## src/rtl/commit_lockstep_if.sv

```systemverilog
// Commit-channel bundle between the two commit sources and the lockstep controller.
// master drives commits and control; slave is the controller.
interface commit_lockstep_if #(
  parameter int CNT_W = 32
);
  logic             enable;
  logic             clear;
  logic             dut_valid;
  logic [296:0]     dut_pkt;
  logic             ref_valid;
  logic [296:0]     ref_pkt;
  logic             cmp_valid;
  logic             cmp_match;
  logic [8:0]       mismatch_mask;
  logic [63:0]      mismatch_pc;
  logic             err_mismatch;
  logic             err_overflow;
  logic             err_timeout;
  logic             halted;
  logic [CNT_W-1:0] match_count;

  modport master (
    output enable, clear, dut_valid, dut_pkt, ref_valid, ref_pkt,
    input  cmp_valid, cmp_match, mismatch_mask, mismatch_pc,
           err_mismatch, err_overflow, err_timeout, halted, match_count
  );

  modport slave (
    input  enable, clear, dut_valid, dut_pkt, ref_valid, ref_pkt,
    output cmp_valid, cmp_match, mismatch_mask, mismatch_pc,
           err_mismatch, err_overflow, err_timeout, halted, match_count
  );
endinterface

```

## src/rtl/commit_lockstep_ctrl.sv

```systemverilog
// Lockstep commit comparator: buffers DUT and reference commits per side, pops matched
// pairs, compares them field by field and halts on divergence, overflow or lag timeout.
//
// state  | meaning
// S_IDLE | enable low; commits dropped, FIFO contents and timer held
// S_RUN  | commits accepted, pairs popped and compared
// S_HALT | error seen; frozen until clear
module commit_lockstep_ctrl #(
  parameter int DEPTH   = 8,
  parameter int TIMEOUT = 1024,
  parameter int CNT_W   = 32
) (
  input logic clk,
  input logic rst_n,
  commit_lockstep_if.slave cif
);

  localparam int PKT_W = 297;
  localparam int PTR_W = $clog2(DEPTH);
  localparam int TMR_W = $clog2(TIMEOUT + 1);
  localparam logic [PTR_W:0] PTR_ONE = 1;
  localparam logic [TMR_W-1:0] TMR_LAST = TMR_W'(TIMEOUT - 1);
  localparam logic [TMR_W-1:0] TMR_ONE = 1;
  localparam logic [CNT_W-1:0] CNT_ONE = 1;

  typedef enum logic [1:0] {S_IDLE, S_RUN, S_HALT} state_t;

  typedef struct packed {
    logic [1:0]  priv;
    logic        trap;
    logic [63:0] mem_wdata;
    logic [63:0] mem_addr;
    logic        mem_we;
    logic [63:0] rd_data;
    logic [4:0]  rd_addr;
    logic [31:0] instr;
    logic [63:0] pc;
  } commit_pkt_t;

  state_t state, state_nxt;

  logic [PKT_W-1:0] dut_mem [DEPTH];
  logic [PKT_W-1:0] ref_mem [DEPTH];
  logic [PTR_W:0]   dut_wp, dut_rp, ref_wp, ref_rp;
  logic [TMR_W-1:0] timer;

  logic             cmp_valid_q, cmp_match_q;
  logic [8:0]       mask_q;
  logic [63:0]      mis_pc_q;
  logic             err_mis_q, err_ovf_q, err_tmo_q;
  logic [CNT_W-1:0] match_cnt_q;

  logic dut_empty, ref_empty, dut_full, ref_full;
  logic run_act, pop, lag, tmo, mis_err, err_any;
  logic dut_push, ref_push, dut_ovf, ref_ovf;
  logic [8:0] miss;
  commit_pkt_t dh, rh;

  assign dut_empty = (dut_wp == dut_rp);
  assign ref_empty = (ref_wp == ref_rp);
  assign dut_full  = (dut_wp[PTR_W] != dut_rp[PTR_W]) &&
                     (dut_wp[PTR_W-1:0] == dut_rp[PTR_W-1:0]);
  assign ref_full  = (ref_wp[PTR_W] != ref_rp[PTR_W]) &&
                     (ref_wp[PTR_W-1:0] == ref_rp[PTR_W-1:0]);

  // clear wins over everything else in the same cycle
  assign run_act = (state == S_RUN) && cif.enable && !cif.clear;
  assign pop     = run_act && !dut_empty && !ref_empty;
  assign dut_ovf = run_act && cif.dut_valid && dut_full && !pop;
  assign ref_ovf = run_act && cif.ref_valid && ref_full && !pop;
  assign dut_push = run_act && cif.dut_valid && !dut_ovf;
  assign ref_push = run_act && cif.ref_valid && !ref_ovf;
  assign lag     = run_act && (dut_empty != ref_empty);
  assign tmo     = lag && (timer == TMR_LAST);

  assign dh = commit_pkt_t'(dut_mem[dut_rp[PTR_W-1:0]]);
  assign rh = commit_pkt_t'(ref_mem[ref_rp[PTR_W-1:0]]);

  always_comb begin
    miss    = '0;
    miss[0] = (dh.pc != rh.pc);
    miss[1] = (dh.instr != rh.instr);
    miss[2] = (dh.rd_addr != rh.rd_addr);
    miss[3] = (dh.rd_addr != 5'd0) && (dh.rd_data != rh.rd_data);
    miss[4] = (dh.mem_we != rh.mem_we);
    // memory payload only meaningful when both sides report a store
    miss[5] = dh.mem_we && rh.mem_we && (dh.mem_addr != rh.mem_addr);
    miss[6] = dh.mem_we && rh.mem_we && (dh.mem_wdata != rh.mem_wdata);
    miss[7] = (dh.trap != rh.trap);
    miss[8] = (dh.priv != rh.priv);
  end

  assign mis_err = pop && (miss != 9'd0);
  assign err_any = mis_err || dut_ovf || ref_ovf || tmo;

  always_ff @(posedge clk or negedge rst_n) begin
    if (!rst_n) state <= S_IDLE;
    else        state <= state_nxt;
  end

  always_comb begin
    state_nxt = state;
    if (cif.clear) begin
      state_nxt = cif.enable ? S_RUN : S_IDLE;
    end else begin
      unique case (state)
        S_IDLE:  if (cif.enable) state_nxt = S_RUN;
        S_RUN:   if (err_any) state_nxt = S_HALT;
                 else if (!cif.enable) state_nxt = S_IDLE;
        S_HALT:  state_nxt = S_HALT;
        default: state_nxt = S_IDLE;
      endcase
    end
  end

  always_ff @(posedge clk) begin
    if (dut_push) dut_mem[dut_wp[PTR_W-1:0]] <= cif.dut_pkt;
    if (ref_push) ref_mem[ref_wp[PTR_W-1:0]] <= cif.ref_pkt;
  end

  always_ff @(posedge clk or negedge rst_n) begin
    if (!rst_n) begin
      dut_wp <= '0; dut_rp <= '0; ref_wp <= '0; ref_rp <= '0;
      timer <= '0;
      cmp_valid_q <= 1'b0; cmp_match_q <= 1'b0; mask_q <= '0; mis_pc_q <= '0;
      err_mis_q <= 1'b0; err_ovf_q <= 1'b0; err_tmo_q <= 1'b0;
      match_cnt_q <= '0;
    end else if (cif.clear) begin
      dut_wp <= '0; dut_rp <= '0; ref_wp <= '0; ref_rp <= '0;
      timer <= '0;
      cmp_valid_q <= 1'b0; cmp_match_q <= 1'b0; mask_q <= '0; mis_pc_q <= '0;
      err_mis_q <= 1'b0; err_ovf_q <= 1'b0; err_tmo_q <= 1'b0;
      match_cnt_q <= '0;
    end else begin
      cmp_valid_q <= pop;
      if (pop) begin
        dut_rp      <= dut_rp + PTR_ONE;
        ref_rp      <= ref_rp + PTR_ONE;
        cmp_match_q <= (miss == 9'd0);
        mask_q      <= miss;
        if ((miss == 9'd0) && (match_cnt_q != '1)) match_cnt_q <= match_cnt_q + CNT_ONE;
      end
      if (mis_err && !err_mis_q) begin
        err_mis_q <= 1'b1;
        mis_pc_q  <= dh.pc;
      end
      if (dut_push) dut_wp <= dut_wp + PTR_ONE;
      if (ref_push) ref_wp <= ref_wp + PTR_ONE;
      if (dut_ovf || ref_ovf) err_ovf_q <= 1'b1;
      if (tmo) err_tmo_q <= 1'b1;
      if (run_act) timer <= lag ? timer + TMR_ONE : '0;
    end
  end

  assign cif.cmp_valid     = cmp_valid_q;
  assign cif.cmp_match     = cmp_match_q;
  assign cif.mismatch_mask = mask_q;
  assign cif.mismatch_pc   = mis_pc_q;
  assign cif.err_mismatch  = err_mis_q;
  assign cif.err_overflow  = err_ovf_q;
  assign cif.err_timeout   = err_tmo_q;
  assign cif.halted        = (state == S_HALT);
  assign cif.match_count   = match_cnt_q;

endmodule

```

## src/flat_wrapper.sv

```systemverilog
// flat-port wrapper written by rule: the top's interface ports become plain ports
module commit_lockstep_ctrl_flat 
#(
  parameter int DEPTH   = 8,
  parameter int TIMEOUT = 1024,
  parameter int CNT_W   = 32
)
  (clk, rst_n, cif_enable, cif_clear, cif_dut_valid, cif_dut_pkt, cif_ref_valid, cif_ref_pkt, cif_cmp_valid, cif_cmp_match, cif_mismatch_mask, cif_mismatch_pc, cif_err_mismatch, cif_err_overflow, cif_err_timeout, cif_halted, cif_match_count);
  commit_lockstep_if #(.CNT_W(CNT_W)) cif_i ();
  input logic clk;
  input logic rst_n;
  input wire logic [$bits(cif_i.enable)-1:0] cif_enable;
  input wire logic [$bits(cif_i.clear)-1:0] cif_clear;
  input wire logic [$bits(cif_i.dut_valid)-1:0] cif_dut_valid;
  input wire logic [$bits(cif_i.dut_pkt)-1:0] cif_dut_pkt;
  input wire logic [$bits(cif_i.ref_valid)-1:0] cif_ref_valid;
  input wire logic [$bits(cif_i.ref_pkt)-1:0] cif_ref_pkt;
  output wire logic [$bits(cif_i.cmp_valid)-1:0] cif_cmp_valid;
  output wire logic [$bits(cif_i.cmp_match)-1:0] cif_cmp_match;
  output wire logic [$bits(cif_i.mismatch_mask)-1:0] cif_mismatch_mask;
  output wire logic [$bits(cif_i.mismatch_pc)-1:0] cif_mismatch_pc;
  output wire logic [$bits(cif_i.err_mismatch)-1:0] cif_err_mismatch;
  output wire logic [$bits(cif_i.err_overflow)-1:0] cif_err_overflow;
  output wire logic [$bits(cif_i.err_timeout)-1:0] cif_err_timeout;
  output wire logic [$bits(cif_i.halted)-1:0] cif_halted;
  output wire logic [$bits(cif_i.match_count)-1:0] cif_match_count;
  assign cif_i.enable = cif_enable;
  assign cif_i.clear = cif_clear;
  assign cif_i.dut_valid = cif_dut_valid;
  assign cif_i.dut_pkt = cif_dut_pkt;
  assign cif_i.ref_valid = cif_ref_valid;
  assign cif_i.ref_pkt = cif_ref_pkt;
  assign cif_cmp_valid = cif_i.cmp_valid;
  assign cif_cmp_match = cif_i.cmp_match;
  assign cif_mismatch_mask = cif_i.mismatch_mask;
  assign cif_mismatch_pc = cif_i.mismatch_pc;
  assign cif_err_mismatch = cif_i.err_mismatch;
  assign cif_err_overflow = cif_i.err_overflow;
  assign cif_err_timeout = cif_i.err_timeout;
  assign cif_halted = cif_i.halted;
  assign cif_match_count = cif_i.match_count;
  commit_lockstep_ctrl #(.DEPTH(DEPTH), .TIMEOUT(TIMEOUT), .CNT_W(CNT_W)) u_core (.clk(clk), .rst_n(rst_n), .cif(cif_i));
endmodule
```

## config.mk

```make
export PLATFORM = ihp-sg13g2
export DESIGN_NAME = commit_lockstep_ctrl_flat
export DESIGN_NICKNAME = d
export VERILOG_FILES = /design/src/rtl/commit_lockstep_if.sv /design/src/rtl/commit_lockstep_ctrl.sv /design/src/flat_wrapper.sv
export SDC_FILE = /design/constraint.sdc
export NUM_CORES = 2
export LEC_CHECK = 0
export BUFFER_PORTS_ARGS = -buffer_cell sg13g2_buf_2
export CORE_ASPECT_RATIO = 2
export CORE_UTILIZATION = 35
export DETAILED_ROUTE_END_ITERATION = 7
export GPL_ROUTABILITY_DRIVEN = 0
export HOLD_SLACK_MARGIN = 0.08
export PLACE_DENSITY = 0.55
export SETUP_SLACK_MARGIN = 0.4
export SYNTH_ARGS = -nofsm -noshare
export SYNTH_HDL_FRONTEND = slang
export SYNTH_MEMORY_MAX_BITS = 65536
export SYNTH_SLANG_ARGS = --single-unit
export TNS_END_PERCENT = 20
```

## constraint.sdc

```tcl
create_clock -name clk -period 3.1 [get_ports clk]
set_clock_uncertainty 0.05 [all_clocks]
set_input_delay 0.465 -clock clk [delete_from_list [all_inputs] [get_ports clk]]
set_output_delay 0.465 -clock clk [all_outputs]
set_load 0.02 [all_outputs]
```

# [Word level (Yosys, flattened, before mapping)]
# Memories as Yosys holds them, arrays and structs flattened.
# Cells that the tools add are included.
[totals] ram_bits=4752 memories=2 elab_cells=129 ff_bits=139 output_inout_bits=111 in_bits=600
[mem_list] memory="u_core.dut_mem" words=8 word_bits=297 read_ports=1 rd_ports_with_merged_regs=0 wr=1 line_no="commit_lockstep_ctrl.sv:42" text="logic [PKT_W-1:0] dut_mem [DEPTH];"
[mem_list] memory="u_core.ref_mem" words=8 word_bits=297 read_ports=1 rd_ports_with_merged_regs=0 wr=1 line_no="commit_lockstep_ctrl.sv:43" text="logic [PKT_W-1:0] ref_mem [DEPTH];"
[classes] reduce_logical=48 eq_ne=22 addsub=6 mux=37
[ops] operator="$ne A64 B64 Y1" count=4
[ops] operator="$mux W64" count=2
[ops] operator="$mux W32" count=3
[ops] operator="$mux W11" count=3
[ops] operator="$add A32 B1 Y32 const B" count=1
[ops] operator="$mux W4" count=8
[ops] operator="$ne A32 B32 Y1" count=1
[ops] operator="$ne A32 B32 Y1 const B" count=1
[ops] operator="$logic_and A1 B1 Y1" count=23
[ops] operator="$mux W9" count=2
[ops] operator="$add A4 B1 Y4 const B" count=4
[ops] operator="$reduce_bool A2 Y1" count=8
[ops] operator="$mux W1" count=14
[ops] operator="$add A11 B1 Y11 const B" count=1
[ops] operator="$eq A11 B10 Y1 const B" count=1
[ops] operator="$logic_not A9 Y1" count=1
[ops] operator="$reduce_bool A9 Y1" count=1
[ops] operator="$eq A4 B4 Y1" count=2
[ops] operator="$mux W2" count=4
[ops] operator="$logic_not A1 Y1" count=7
[ops] operator="$eq A3 B3 Y1" count=2
[ops] operator="$pmux W2 S3" count=1
[ops] operator="$ne A1 B1 Y1" count=5
[ops] operator="$ne A5 B5 Y1" count=1
[ops] operator="9 further kinds" count=13

# [Logic depth before layout (Yosys ltp)]
[logic_depth] word_depth=13 mapped_depth=19 depth_no_buf=10

# [Worst setup path after synthesis]
# Ideal clock, no wire load.
[synth_timing] kind="flip-flop to flip-flop" start="register u_core.dut_rp[1]" end="register u_core.mis_pc_q[44], in the netlist u_core.cif.mismatch_pc[44]" period_less_slack_ns=2.404 setup_slack_ns=0.696 arrival_ns=2.232 stages_incl_launch_ff=18 setup_ns=0.122 n_path_buf=7 t_required_ns=2.928 path_cell_list="dfrbpq_1 buf_16 buf_8 buf_4 mux4_1 mux2_1 xor2_1 nor4_2 nand4_1 nor4_2 nand2_1 a221oi_1 buf_2 or3_2 buf_8 buf_16 buf_16 mux2_1"
[synth_between] elab_chain_len=7 elab_cells_between_ends=25 cone_classes="eq/ne: 10; mux: 2; reduce/logical: 12; memory: 1"
[synth_lines] item="start: declaration" line_no="commit_lockstep_ctrl.sv:44" text="logic [PTR_W:0] dut_wp, dut_rp, ref_wp, ref_rp;"
[synth_lines] item="start signal: assignment" line_no="commit_lockstep_ctrl.sv:137" text="dut_rp <= dut_rp + PTR_ONE;"
[synth_lines] item="$mem_v2 Z8 W297 or $eq A4 B4 Y1 (tied branches)"
[synth_lines] item="$ne A64 B64 Y1, or another cell as far along" line_no="commit_lockstep_ctrl.sv:84" text="miss[3] = (dh.rd_addr != 5'd0) && (dh.rd_data != rh.rd_data);"
[synth_lines] item="$logic_and A1 B1 Y1, on equally long branches"
[synth_lines] item="$reduce_bool A9 Y1 or $logic_and A1 B1 Y1 (tied branches)" line_no="commit_lockstep_ctrl.sv:93, commit_lockstep_ctrl.sv:68"
[synth_lines] item="$logic_and A1 B1 Y1" line_no="commit_lockstep_ctrl.sv:93" text="assign mis_err = pop && (miss != 9'd0);"
[synth_lines] item="$logic_and A1 B1 Y1" line_no="commit_lockstep_ctrl.sv:143" text="if (mis_err && !err_mis_q) begin"
[synth_lines] item="$reduce_bool A2 Y1 (no source line)"
[synth_lines] item="end signal: assignment" line_no="commit_lockstep_ctrl.sv:145" text="mis_pc_q <= dh.pc;"
[synth_lines] item="end: declaration" line_no="commit_lockstep_ctrl.sv:49" text="logic [63:0] mis_pc_q;"
# Several ways; a longest one is shown, not always the timed one. The select of a mux whose other input is x is not followed.
# A chain may end at the register's enable or synchronous reset.

# [Final worst setup path]
[layout_timing] start="register u_core.dut_rp[1]" end="register u_core.match_cnt_q[2], in the netlist u_core.cif.match_count[2]"
[layout_between] elab_chain_len=7 elab_cells_between_ends=24 cone_classes="eq/ne: 10; reduce/logical: 13; memory: 1"
[layout_lines] item="$mem_v2 Z8 W297"
[layout_lines] item="$ne A64 B64 Y1, or another cell as far along" line_no="commit_lockstep_ctrl.sv:84"
[layout_lines] item="$logic_and A1 B1 Y1, on equally long branches" line_no="commit_lockstep_ctrl.sv:84, commit_lockstep_ctrl.sv:87, commit_lockstep_ctrl.sv:88"
[layout_lines] item="$logic_not A9 Y1" line_no="commit_lockstep_ctrl.sv:141" text="if ((miss == 9'd0) && (match_cnt_q != '1)) match_cnt_q <= match_cnt_q + CNT_ONE;"
[layout_lines] item="$logic_and A1 B1 Y1" line_no="commit_lockstep_ctrl.sv:141"
[layout_lines] item="$reduce_bool A2 Y1 (no source line)"
[layout_lines] item="$reduce_and A2 Y1 (no source line) *"
[layout_lines] item="end signal: assignment" line_no="commit_lockstep_ctrl.sv:141"
[layout_lines] item="end: declaration" line_no="commit_lockstep_ctrl.sv:51" text="logic [CNT_W-1:0] match_cnt_q;"
# Every way passes the cells marked *; elsewhere a longest branch is shown, timed or not.

==> qor.txt <==
hold_sp -> u_core.timer[3]
combinational power share -> 7.6%
final WL -> 966 mm
max layer used -> Metal5
CTS buffer count -> 761
number of well taps -> 0
DRC -> 0
core area -> 1180000 sq um
R2R setup slack -> -1.11 ns
I/O pins -> 711
first-pass GRT wire length -> 1340 mm
antenna violations before repair -> 197
Clock Power Share -> 35.7%
clock slew at reported path FFs -> 0.03 ns
Vias/cell -> 6.06
crit path DAT -> 4.57 ns
Routed WL per cell -> 44.7 um
largest net degree at the start of global routing -> 9
gr usage total -> 9.52%
Metal3 WL -> 379 mm
pins over their fanout limit -> 1
GR Overflow Total -> 0
worst rel slew slack -> 72.7%
CP startpoint kind -> flop
R2R cell count -> 23
die width -> 804 um
CTS tree -> done
layout cell share with drive strength beyond 1 -> 14.7%
Setup TNS Final -> -94.36 ns
CP startpoint -> u_core.dut_rp[1]
reg2reg start -> u_core.dut_rp[1]
routed length on Metal4 -> 13.9 mm
Setup Crit Path Kind -> reg2reg
net switching power -> 26600 uW
P_leak -> 45.4 uW
H-tree depth -> 7
die area -> 1260000 sq um
failing checks -> fanout limit, setup timing
first-pass detailed-route iteration total -> 6
Pins Over Slew Limit -> 0
RSZ-0062 raised after global routing -> yes
worst-path maximum fanout -> 7
maximum vdd drop -> 10.3 mV
Final min period -> 4.21 ns
Final period util -> 136%
nets@finish -> 22.2k
Core Util, Final -> 44.0%
root buffer cell -> buf_16
status -> finished, violations left
total number of vias -> 131k
Routed Antenna Nets -> 0
Seq pwr share -> 56.7%
clk buf depth -> 5
Pint -> 133000 uW
Clk Latency, worst-skew pair -> 0.56 ns
Post-Syn Area -> 414000 sq um
Fmax -> 238 MHz
yosys warns -> 1
Die H -> 1.57 mm
Tightest Pin Transition -> 0.684 ns
Primary FF master, synth -> dfrbpq_1
vias in the first global route -> 144k
Hold WC Path Type -> reg2reg
setup ws final -> -1.11 ns
num rows -> 406
sequential area share after synthesis -> 57.9%
Initial Util -> 35.1%
Netlist cell types -> 33
Switching Share -> 16.6%
hold path depth -> 2
Worst Path Required -> 3.47 ns
nature of the critical path endpoint -> flop
#FFs+latches synth -> 4891
IO buf count -> 710
hold_ws -> 0.239 ns
initial drt markers -> 6369
DP Wirelength -> 757 mm
Layout fillers -> 65.2k
Area Growth Syn to Fin -> 25.3%
TritonCTS Sinks -> 4891
Synth Area per Inst -> 29.6 sq um
Final setup viols -> 102
WL Metal2 -> 572 mm
Max Cap Violations -> 0
PD cells -> 309 nW/um^2
Post-Synthesis Cells -> 14.0k
Final Hold Violating Endpoints -> 0
==> timing repair <==
item / CTS / global route
endpoints found under the setup margin: 4841 / 2842
hold endpoints to repair: 4782 / 422
setup buffers: 35 / 31
resized for setup: 202 / 178
hold buffers: 631 / 83
pin swaps: 31 / 53
==> power by group through the flow <==
stage	Clock (uW)	Sequential (uW)	Combinational, uW
final	57100	90700	12200
after global placement	0	91300	11400
after detailed placement	0	91400	11400
after CTS	57400	90700	12300
after global routing	59700	90900	13300
after floorplan	0	90900	7180
==> cells in the final DEF, fill, tap and decap left out, types with 59 or more instances in the layout <==
cell type and n:
mux2_1 5403, buf_16 1003, mux4_1 1170, buf_1 672, buf_4 409, dlygate4sd3_1 714
tiehi 4752, buf_8 503, xor2_1 260, buf_2 1177, nor2b_1 75, xnor2_1 59
dfrbpq_1 4885
==> worst paths after layout <==
| path | endpoint |
|---|---|
| worst max-delay path | u_core.cif.match_count[2] |
| worst min-delay path | u_core.timer[3] |
| worst max register to register | u_core.cif.match_count[2] |
| worst min register to register | u_core.timer[3] |
| max in group asynchronous | u_core.cif.mismatch_mask[0] |
| min in group asynchronous | u_core.cif.match_count[21] |
==> layout make-up <==
type	instances	area (sq um)	share of cell area [%]
clock buffer	790	35800	6.91
multi-input combinational	7443	153000	29.6
tie	4752	34500	6.66
timing repair buffer	3688	54700	10.6
sequential	4891	240000	46.2
inverter	37	201	0.0389
antenna	30	163	0.0315
==> per-stage QoR <==
step	cell area [sq um]	setup slack (ns)	total power [uW]	cells
2_1_floorplan	448000	0.696	98100	18708
3_3_place_gp	467000	-2.08	103000	20025
3_5_place_dp	467000	-2.02	103000	20031
4_1_cts	515000	-1.56	160000	21487
5_1_grt	518000	-1.74	164000	21624
6_report	518000	-1.11	160000	21631
==> registers in the layout, summed over array words and instances (netlist names), 2 cells and up <==
register	flops
u_core.cif.mismatch_mask	9
u_core.dut_wp	4
u_core.dut_rp	4
u_core.ref_mem	2376
u_core.ref_rp	4
u_core.cif.mismatch_pc	64
u_core.timer	11
u_core.cif.match_count	32
u_core.ref_wp	4
u_core.state	2
u_core.dut_mem	2376
==> layer usage <==
metal / track usage [%] / vias to the layer above
Metal4: 0.0912 / 224
Metal3: 13.7 / 1486
Metal1: - / 67147
Metal2: 25.3 / 62170
Metal5: 0 / -
==> cell families (layout without fill, tap and decap cells) <==
logic type | Yosys count | after routing | synth area share, %
compound gates | 138 | 138 | 0.349
xor+xnor | 319 | 319 | 1.12
buf+inv | 1622 | 4515 | 5.11
flops | 4891 | 4891 | 57.9
mux | 6589 | 6589 | 34.5
other cells | 1 | 4782 | 0.00175
simple gates | 397 | 397 | 0.951
==> cells in the mapped netlist, types with 3 or more instances <==
| cell | instances | area share (%) |
|---|---|---|
| nor3_1 | 12 | 0.026 |
| buf_1 | 643 | 1.1 |
| buf_4 | 403 | 1.4 |
| nand3b_1 | 6 | 0.018 |
| buf_2 | 249 | 0.55 |
| o21ai_1 | 53 | 0.12 |
| nor2_1 | 43 | 0.075 |
| nor4_1 | 56 | 0.15 |
| and3_1 | 7 | 0.021 |
| nand2b_1 | 42 | 0.092 |
| nand2_1 | 22 | 0.039 |
| a21o_1 | 32 | 0.098 |
| nand4_1 | 30 | 0.079 |
| and4_1 | 6 | 0.021 |
| inv_1 | 37 | 0.049 |
| buf_8 | 229 | 1.3 |
| buf_16 | 61 | 0.67 |
| mux2_1 | 5419 | 24 |
| xnor2_1 | 59 | 0.21 |
| nand3_1 | 57 | 0.13 |
| and2_1 | 20 | 0.044 |
| a221oi_1 | 14 | 0.049 |
| nor3_2 | 3 | 0.012 |
| a21oi_1 | 39 | 0.086 |
| dfrbpq_1 | 4891 | 58 |
| nor4_2 | 14 | 0.074 |
| mux4_1 | 1170 | 11 |
| xor2_1 | 260 | 0.91 |
| nor2b_1 | 76 | 0.17 |
==> worst max-delay path: stages (launching register included) <==
cell      delay [ns]
dfrbpq_2        0.20
buf_16          0.09
buf_16          0.08
buf_16          0.08
buf_8           0.08
buf_16          0.08
buf_4           0.13
buf_4           0.15
mux4_1          0.24
mux2_1          0.13
xor2_1          0.11
nor4_2          0.19
buf_2           0.13
nand4_1         0.12
nor4_2          0.60
buf_8           0.23
nand3_1         0.22
buf_8           0.15
a221oi_1        0.41
buf_8           0.21
buf_8           0.09
buf_8           0.07
nand3_1         0.09
a21oi_1         0.10
No activity file was read; power rests on OpenSTA's default activity.
